**src/rtl/fabric_cfg_pkg.sv**
```systemverilog
// fabric_cfg_pkg
// Shared constants, the loader state enum and the CRC-8 helper used by the
// fabric configuration loader.
//   SOF / EOS          : stream framing bytes
//   LT_CFG_W / SB_CFG_W: config word widths (logic tile / switch box)
//   LT_BYTES / SB_BYTES: payload bytes per frame type
//   CRC_POLY           : CRC-8 polynomial (x^8 + x^2 + x + 1)
package fabric_cfg_pkg;

  localparam logic [7:0] SOF      = 8'hA5;
  localparam logic [7:0] EOS      = 8'h5A;
  localparam int         LT_CFG_W = 33;
  localparam int         SB_CFG_W = 16;
  localparam int         LT_BYTES = 5;
  localparam int         SB_BYTES = 2;
  localparam logic [7:0] CRC_POLY = 8'h07;

  typedef enum logic [2:0] {
    ST_IDLE,
    ST_HDR,
    ST_PAYLOAD,
    ST_DRAIN,
    ST_CRC,
    ST_COMMIT
  } state_t;

  // One byte of CRC-8 (init handled by caller, no reflection, no final xor).
  function automatic logic [7:0] crc8_next(input logic [7:0] crc, input logic [7:0] data);
    logic [7:0] c;
    c = crc ^ data;
    for (int i = 0; i < 8; i++) begin
      c = c[7] ? ((c << 1) ^ CRC_POLY) : (c << 1);
    end
    return c;
  endfunction

endpackage

```
**src/rtl/cfg_crc8.sv**
```systemverilog
// cfg_crc8
// Running CRC-8 register over a byte stream.
//   clock   : rising-edge clock
//   reset_n : asynchronous active-low reset (crc -> 0)
//   clear   : restart the CRC at 0 (wins over update)
//   update  : fold data into the running CRC this cycle
//   data    : byte to fold
//   crc     : current CRC value
module cfg_crc8
  import fabric_cfg_pkg::*;
(
  input  logic       clock,
  input  logic       reset_n,
  input  logic       clear,
  input  logic       update,
  input  logic [7:0] data,
  output logic [7:0] crc
);

  always_ff @(posedge clock or negedge reset_n) begin
    if (!reset_n) begin
      crc <= 8'h00;
    end else if (clear) begin
      crc <= 8'h00;
    end else if (update) begin
      crc <= crc8_next(crc, data);
    end
  end

endmodule

```
**src/rtl/fabric_cfg_loader.sv**
```systemverilog
// fabric_cfg_loader
// Byte-serial configuration loader: unpacks framed bytes (A5, header,
// LSB-first payload) into logic-tile (33-bit) or switch-box (16-bit) config
// words and pulses a one-hot write strobe for one cycle. Byte 5A in IDLE
// enables the fabric. Optional build macro FABRIC_CFG_CRC_EN adds a trailing
// CRC-8 byte per frame (over header + payload).
// Handshake: a byte moves on a rising edge where cfg_valid && cfg_ready;
// cfg_ready is low only in the single COMMIT cycle.
// Ports:
//   clock, reset_n          : clock, async active-low reset
//   cfg_valid/cfg_data      : incoming byte stream
//   cfg_ready               : loader accepts a byte this cycle
//   lt_cfg_we/lt_cfg_data   : logic-tile strobe (one-hot) and word
//   sb_cfg_we/sb_cfg_data   : switch-box strobe (one-hot) and word
//   fabric_en, cfg_err      : sticky status flags
//   frame_cnt               : committed frames, saturating at 255
module fabric_cfg_loader
  import fabric_cfg_pkg::*;
#(
  parameter int N_LT = 4,
  parameter int N_SB = 4
) (
  input  logic                clock,
  input  logic                reset_n,
  input  logic                cfg_valid,
  input  logic [7:0]          cfg_data,
  output logic                cfg_ready,
  output logic [N_LT-1:0]     lt_cfg_we,
  output logic [LT_CFG_W-1:0] lt_cfg_data,
  output logic [N_SB-1:0]     sb_cfg_we,
  output logic [SB_CFG_W-1:0] sb_cfg_data,
  output logic                fabric_en,
  output logic                cfg_err,
  output logic [7:0]          frame_cnt
);

`ifdef FABRIC_CFG_CRC_EN
  localparam int CRC_BYTES = 1;
`else
  localparam int CRC_BYTES = 0;
`endif

  // Byte-counter values of the final payload byte / final drained byte.
  localparam logic [2:0] LT_LAST       = 3'(LT_BYTES - 1);
  localparam logic [2:0] SB_LAST       = 3'(SB_BYTES - 1);
  localparam logic [2:0] LT_DRAIN_LAST = 3'(LT_BYTES + CRC_BYTES - 1);
  localparam logic [2:0] SB_DRAIN_LAST = 3'(SB_BYTES + CRC_BYTES - 1);

  state_t                state, state_nxt;
  logic                  is_sb_q;
  logic [6:0]            idx_q;
  logic [2:0]            cnt_q;
  logic [LT_CFG_W-1:0]   asm_q, asm_nxt, out_word;
  logic                  xfer, hdr_bad, last_byte, drain_done;
  logic                  load_out, set_err;

  assign xfer      = cfg_valid && cfg_ready;
  assign cfg_ready = (state != ST_COMMIT);

  assign hdr_bad    = cfg_data[7] ? ({1'b0, cfg_data[6:0]} >= 8'(N_SB))
                                  : ({1'b0, cfg_data[6:0]} >= 8'(N_LT));
  assign last_byte  = (cnt_q == (is_sb_q ? SB_LAST : LT_LAST));
  assign drain_done = (cnt_q == (is_sb_q ? SB_DRAIN_LAST : LT_DRAIN_LAST));

  // Place the incoming byte at its LSB-first position; only bit 0 of the
  // fifth logic-tile byte lands (FF select).
  always_comb begin
    asm_nxt = asm_q;
    case (cnt_q)
      3'd0:    asm_nxt[7:0]   = cfg_data;
      3'd1:    asm_nxt[15:8]  = cfg_data;
      3'd2:    asm_nxt[23:16] = cfg_data;
      3'd3:    asm_nxt[31:24] = cfg_data;
      default: asm_nxt[32]    = cfg_data[0];
    endcase
  end

`ifdef FABRIC_CFG_CRC_EN
  logic [7:0] crc_val;

  cfg_crc8 u_crc (
    .clock  (clock),
    .reset_n(reset_n),
    .clear  (state == ST_IDLE && xfer && cfg_data == SOF),
    .update (xfer && (state == ST_HDR || state == ST_PAYLOAD)),
    .data   (cfg_data),
    .crc    (crc_val)
  );

  // Word is complete in asm_q by the time the CRC byte arrives.
  assign out_word = asm_q;
`else
  // Output registers load in the same edge as the final payload byte.
  assign out_word = asm_nxt;
`endif

  always_comb begin
    state_nxt = state;
    load_out  = 1'b0;
    set_err   = 1'b0;
    case (state)
      ST_IDLE: begin
        if (xfer && cfg_data == SOF) state_nxt = ST_HDR;
      end
      ST_HDR: begin
        if (xfer) begin
          if (hdr_bad) begin
            set_err   = 1'b1;
            state_nxt = ST_DRAIN;
          end else begin
            state_nxt = ST_PAYLOAD;
          end
        end
      end
      ST_PAYLOAD: begin
        if (xfer && last_byte) begin
`ifdef FABRIC_CFG_CRC_EN
          state_nxt = ST_CRC;
`else
          load_out  = 1'b1;
          state_nxt = ST_COMMIT;
`endif
        end
      end
`ifdef FABRIC_CFG_CRC_EN
      ST_CRC: begin
        if (xfer) begin
          if (cfg_data == crc_val) begin
            load_out  = 1'b1;
            state_nxt = ST_COMMIT;
          end else begin
            set_err   = 1'b1;
            state_nxt = ST_IDLE;
          end
        end
      end
`endif
      ST_DRAIN: begin
        if (xfer && drain_done) state_nxt = ST_IDLE;
      end
      ST_COMMIT: state_nxt = ST_IDLE;
      default:   state_nxt = ST_IDLE;
    endcase
  end

  always_ff @(posedge clock or negedge reset_n) begin
    if (!reset_n) begin
      state       <= ST_IDLE;
      is_sb_q     <= 1'b0;
      idx_q       <= '0;
      cnt_q       <= '0;
      asm_q       <= '0;
      lt_cfg_data <= '0;
      sb_cfg_data <= '0;
      fabric_en   <= 1'b0;
      cfg_err     <= 1'b0;
      frame_cnt   <= '0;
    end else begin
      state <= state_nxt;
      if (state == ST_HDR && xfer) begin
        is_sb_q <= cfg_data[7];
        idx_q   <= cfg_data[6:0];
        cnt_q   <= '0;
        asm_q   <= '0;
      end
      if ((state == ST_PAYLOAD || state == ST_DRAIN) && xfer) begin
        cnt_q <= cnt_q + 3'd1;
        asm_q <= asm_nxt;
      end
      if (load_out) begin
        if (is_sb_q) sb_cfg_data <= out_word[SB_CFG_W-1:0];
        else         lt_cfg_data <= out_word;
      end
      if (set_err) cfg_err <= 1'b1;
      if (state == ST_IDLE && xfer && cfg_data == EOS) fabric_en <= 1'b1;
      if (state == ST_COMMIT && frame_cnt != 8'hFF) frame_cnt <= frame_cnt + 8'd1;
    end
  end

  always_comb begin
    lt_cfg_we = '0;
    sb_cfg_we = '0;
    for (int i = 0; i < N_LT; i++)
      lt_cfg_we[i] = (state == ST_COMMIT) && !is_sb_q && (idx_q == 7'(i));
    for (int i = 0; i < N_SB; i++)
      sb_cfg_we[i] = (state == ST_COMMIT) && is_sb_q && (idx_q == 7'(i));
  end

endmodule
```
**config.mk**
```make
export PLATFORM = ihp-sg13g2
export DESIGN_NAME = fabric_cfg_loader
export DESIGN_NICKNAME = d
export VERILOG_FILES = /design/src/rtl/fabric_cfg_pkg.sv /design/src/rtl/cfg_crc8.sv /design/src/rtl/fabric_cfg_loader.sv
export SDC_FILE = /design/constraint.sdc
export NUM_CORES = 1
export LEC_CHECK = 0
export ABC_CLOCK_PERIOD_IN_PS = 1200
export BUFFER_PORTS_ARGS = -buffer_cell sg13g2_buf_4
export CAP_MARGIN = 20
export CORE_MARGIN = 17
export CORE_UTILIZATION = 51
export DETAILED_ROUTE_END_ITERATION = 8
export PLACE_DENSITY = 0.78
export SETUP_SLACK_MARGIN = 0.3
export SYNTH_ARGS = -nofsm -noshare
export SYNTH_HDL_FRONTEND = slang
export SYNTH_SLANG_ARGS = --single-unit
```
**constraint.sdc**
```tcl
create_clock -name clock -period 1.2 [get_ports clock]
set_input_delay 0 -clock clock [delete_from_list [all_inputs] [get_ports clock]]
set_output_delay 0 -clock clock [all_outputs]
set_load 0.02 [all_outputs]
```
==> results.py <==
metrics = {
    "clocking": {
        "clk_pin_slew_worst_paths_ns": 0.04,
        "cts_buffer_depth": 2,
        "htree_levels": 4,
        "clock_sinks": 106,
        "cts_root_buffer": "buf_4",
        "cts_tree": "built",
        "clk_latency_ns": 0.34,
        "cts_buffers": 17,
    },
    "drt": {
        "remaining_drc_errors": 0,
        "dr.pass1.iters": 4,
        "wire_per_inst_um": 30.9,
        "dr.first_iter.drc_count": 218,
        "viasPerCell": 6.25,
        "num_vias": 3865,
        "wl_um": 19100,
        "antenna_left": 0,
    },
    "final_layout": {
        "fin_cells": 618,
        "final_area_um2": 12200,
        "num-nets-final": 618,
        "syn_to_final_growth_pct": 35.7,
        "diodes": 0,
        "layout-drive-gt1-share": 0.338,
        "nFillCells": 655,
    },
    "global_route": {
        "grt_max_degree": 17,
        "grt_pass1_wl_um": 27800,
        "antenna_found_initial": 0,
        "grt_usage": 0.0877,
        "grt_pass1_vias": 3967,
        "gr-total-overflow": 0,
    },
    "power": {
        "p_leak_nw": 430,
        "ir_drop_v": 0.0131,
        "p_per_area_nw_per_um2": 1050,
        "power_mw": 12.9,
    },
    "floorplanning": {
        "die_width_um": 167,
        "nWellTaps": 0,
        "core-area_um2": 17000,
        "die_y_um": 167,
        "rows": 34,
        "fp.dieArea_um2": 27900,
        "ios": 79,
        "start_util": 0.530,
    },
    "worst_setup_path": {
        "r2r_slack_ns": -0.24,
        "critPathMaxStageDelay_ns": 0.24,
        "start_kind": "flop",
        "path_buf_inv": 6,
        "criticalPathCategory": "flop to flop",
        "r2r_cells": 11,
        "r2r-start": "cnt_q[2]",
        "crit_chain": "nor2b_1 -> a22oi_1 -> buf_1 -> buf_1 -> buf_1 -> buf_2 -> buf_1 -> buf_2 -> nor2_2 -> xnor2_1 -> a221oi_1",
        "critPathArrivalTime_ns": 1.61,
        "crit_path_end_kind": "flop",
        "crit_start": "cnt_q[2]",
        "worst_path_dominant_cell_family": "buffers and inverters",
        "crit_top_cell": "buf_1",
        "r2r-end": "state[0]",
        "crit_slowest_cell": "a221oi_1",
        "path_max_fanout": 3,
        "required_ns": 1.37,
    },
    "min_path": {
        "holdPathEnd": "cnt_q[1]",
        "hp-start": "cfg_valid",
        "holdPathStages": 5,
        "hp-class": "input port to flop",
    },
    "place": {
        "dp_cells": 528,
        "place_area_um2": 10300,
        "io_buffers": 78,
        "place_ws_ns": -0.0644,
        "globalplace.congestion": 0.505,
        "hpwl_um": 12000,
    },
    "logic_synthesis": {
        "yosys.area.top_type_share": 0.575,
        "syn_area_per_cell_um2": 22.1,
        "syn_area_um2": 9020,
        "syn_inst": 409,
        "synth_nets": 420,
        "yosysSeqAreaShare": 0.575,
        "synth_cell_types": 32,
        "synth_warnings": 1,
        "post-synth-top-area-cell": "dfrbpq_1",
        "synth-seq-cells": 106,
        "yosys-top-cells-area": "dfrbpq_1 (58%), mux2_1 (17%), buf_16 (3.0%)",
        "synth_flop_cell": "dfrbpq_1",
    },
    "sta": {
        "maxSlewViolCount": 0,
        "max_freq_ghz": 0.693,
        "maxSlewHeadroom": 0.903,
        "finalClockSkew_ns": 0.00569,
        "layout_setup_ws_ns": -0.242,
        "worstMarginPinSlew_ns": 0.244,
        "fin_setup_tns_ns": -7.17,
        "rsz0062_at_grt": "true",
        "hold_viol_final": 0,
        "finalCriticalPeriod_ns": 1.44,
        "drv_fanout": 1,
        "setup_violations": 92,
        "post-route-period-util": 1.20,
    },
    "run_status": {
        "status": "finished, violations left",
        "failed_checks": "fanout limit, setup timing",
    },
    "job": {
        "maxCapViolCount": 0,
    },
}
-- cells in the mapped netlist (6+ instances only) --
cell type  number
nor2_1         11
nor3_1         10
inv_1          27
and2_1         19
nor4_1          7
mux2_1         84
a21oi_1         9
a22oi_1        17
dfrbpq_1      106
nor2b_1         8
buf_16          6
buf_1          16
a21o_1         18
nand2_1        14
o21ai_1        15
-- how the worst max path moves through the flow --
stage | end | slack, ns | depth (start not counted)
floorplan | lt_cfg_data[0] | 0.05 | 8
finish | state[0] | -0.24 | 11
global placement | lt_cfg_data[5] | -0.006 | 7
detailed placement | lt_cfg_data[6] | -0.06 | 7
global route | state[0] | -0.28 | 11
CTS | lt_cfg_we[0] | -0.05 | 6
-- state kept, by name, indices dropped and copies added, names as in the netlist, 3 cells and up --
signal	flops
asm_q	33
lt_cfg_data	33
sb_cfg_data	16
frame_cnt	8
idx_q	7
cnt_q	3
state	3
-- cells in the final DEF (no fill, tap or decap), types with 4 or more instances in the layout --
master          n
a21oi_2         5
inv_1          32
buf_1          71
dfrbpq_2        9
a21o_1         18
dlygate4sd3_1  10
and2_1         17
nor4_2          6
buf_16         11
nand2b_1        5
nor2_1          6
a22oi_1        17
buf_8          41
nor2_2          6
nand2_2         4
o21ai_1        15
buf_4          83
buf_2          20
nor2b_2         7
dfrbpq_1       97
nand2_1        10
mux2_1         84
nor3_2          9
a21oi_1         4
nand4_1         5
-- through the flow --
step | hold slack [ns] | util
after global placement | 0.211 | 0.607
after floorplan | 0.0970 | -
after CTS | 0.0104 | 0.693
final | 0.0589 | 0.719
after global routing | 0.0451 | 0.719
after detailed placement | 0.214 | 0.607
-- what timing repair did --
item                       in CTS  in global routing
hold endpoints to repair       24                  0
setup buffers                  33                 17
hold buffers                   10                  0
pin swaps                      38                 33
resized for setup              78                 45
setup endpoints to repair     110                115
gates cloned                    0                  0
-- worst min-delay path, stage by stage --
cell     delay (ns)
buf_4          0.07
nor2b_2        0.09
buf_1          0.08
nand3_1        0.05
o21ai_1        0.07
-- power breakdown --
part	switching [mW]	internal, mW	total (mW)
clock network	0.868	1.09	1.96
registers	0.464	6.44	6.90
logic	1.77	2.25	4.02
-- logic make-up after synthesis --
kind of cell | after synthesis | share of synthesized area
buffers and inverters | 61 | 0.0792
muxes | 87 | 0.176
DFF | 106 | 0.575
AOI/OAI and AO/OA | 60 | 0.0715
xor gates and xnor gates | 2 | 0.00322
and+or+nand+nor | 93 | 0.0951
-- per-layer routing --
layer / vias up / routed length (um) / GRT usage
Metal1: 1901 / - / -
Metal2: 1808 / 9970 / 0.227
Metal3: 156 / 7880 / 0.134
Metal4: 0 / 1280 / 0.00147
Metal5: - / 0 / 0
-- area by class of cell --
type	instances	area (um2)	share of cell area
Inverter	28	163	0.0133
Clock buffer	24	443	0.0361
Sequential cell	106	5210	0.425
Clock inverter	6	32.7	0.00267
Multi-Input combinational cell	242	3310	0.270
Timing Repair Buffer	212	3090	0.252
No activity file was read; power rests on OpenSTA's default activity.
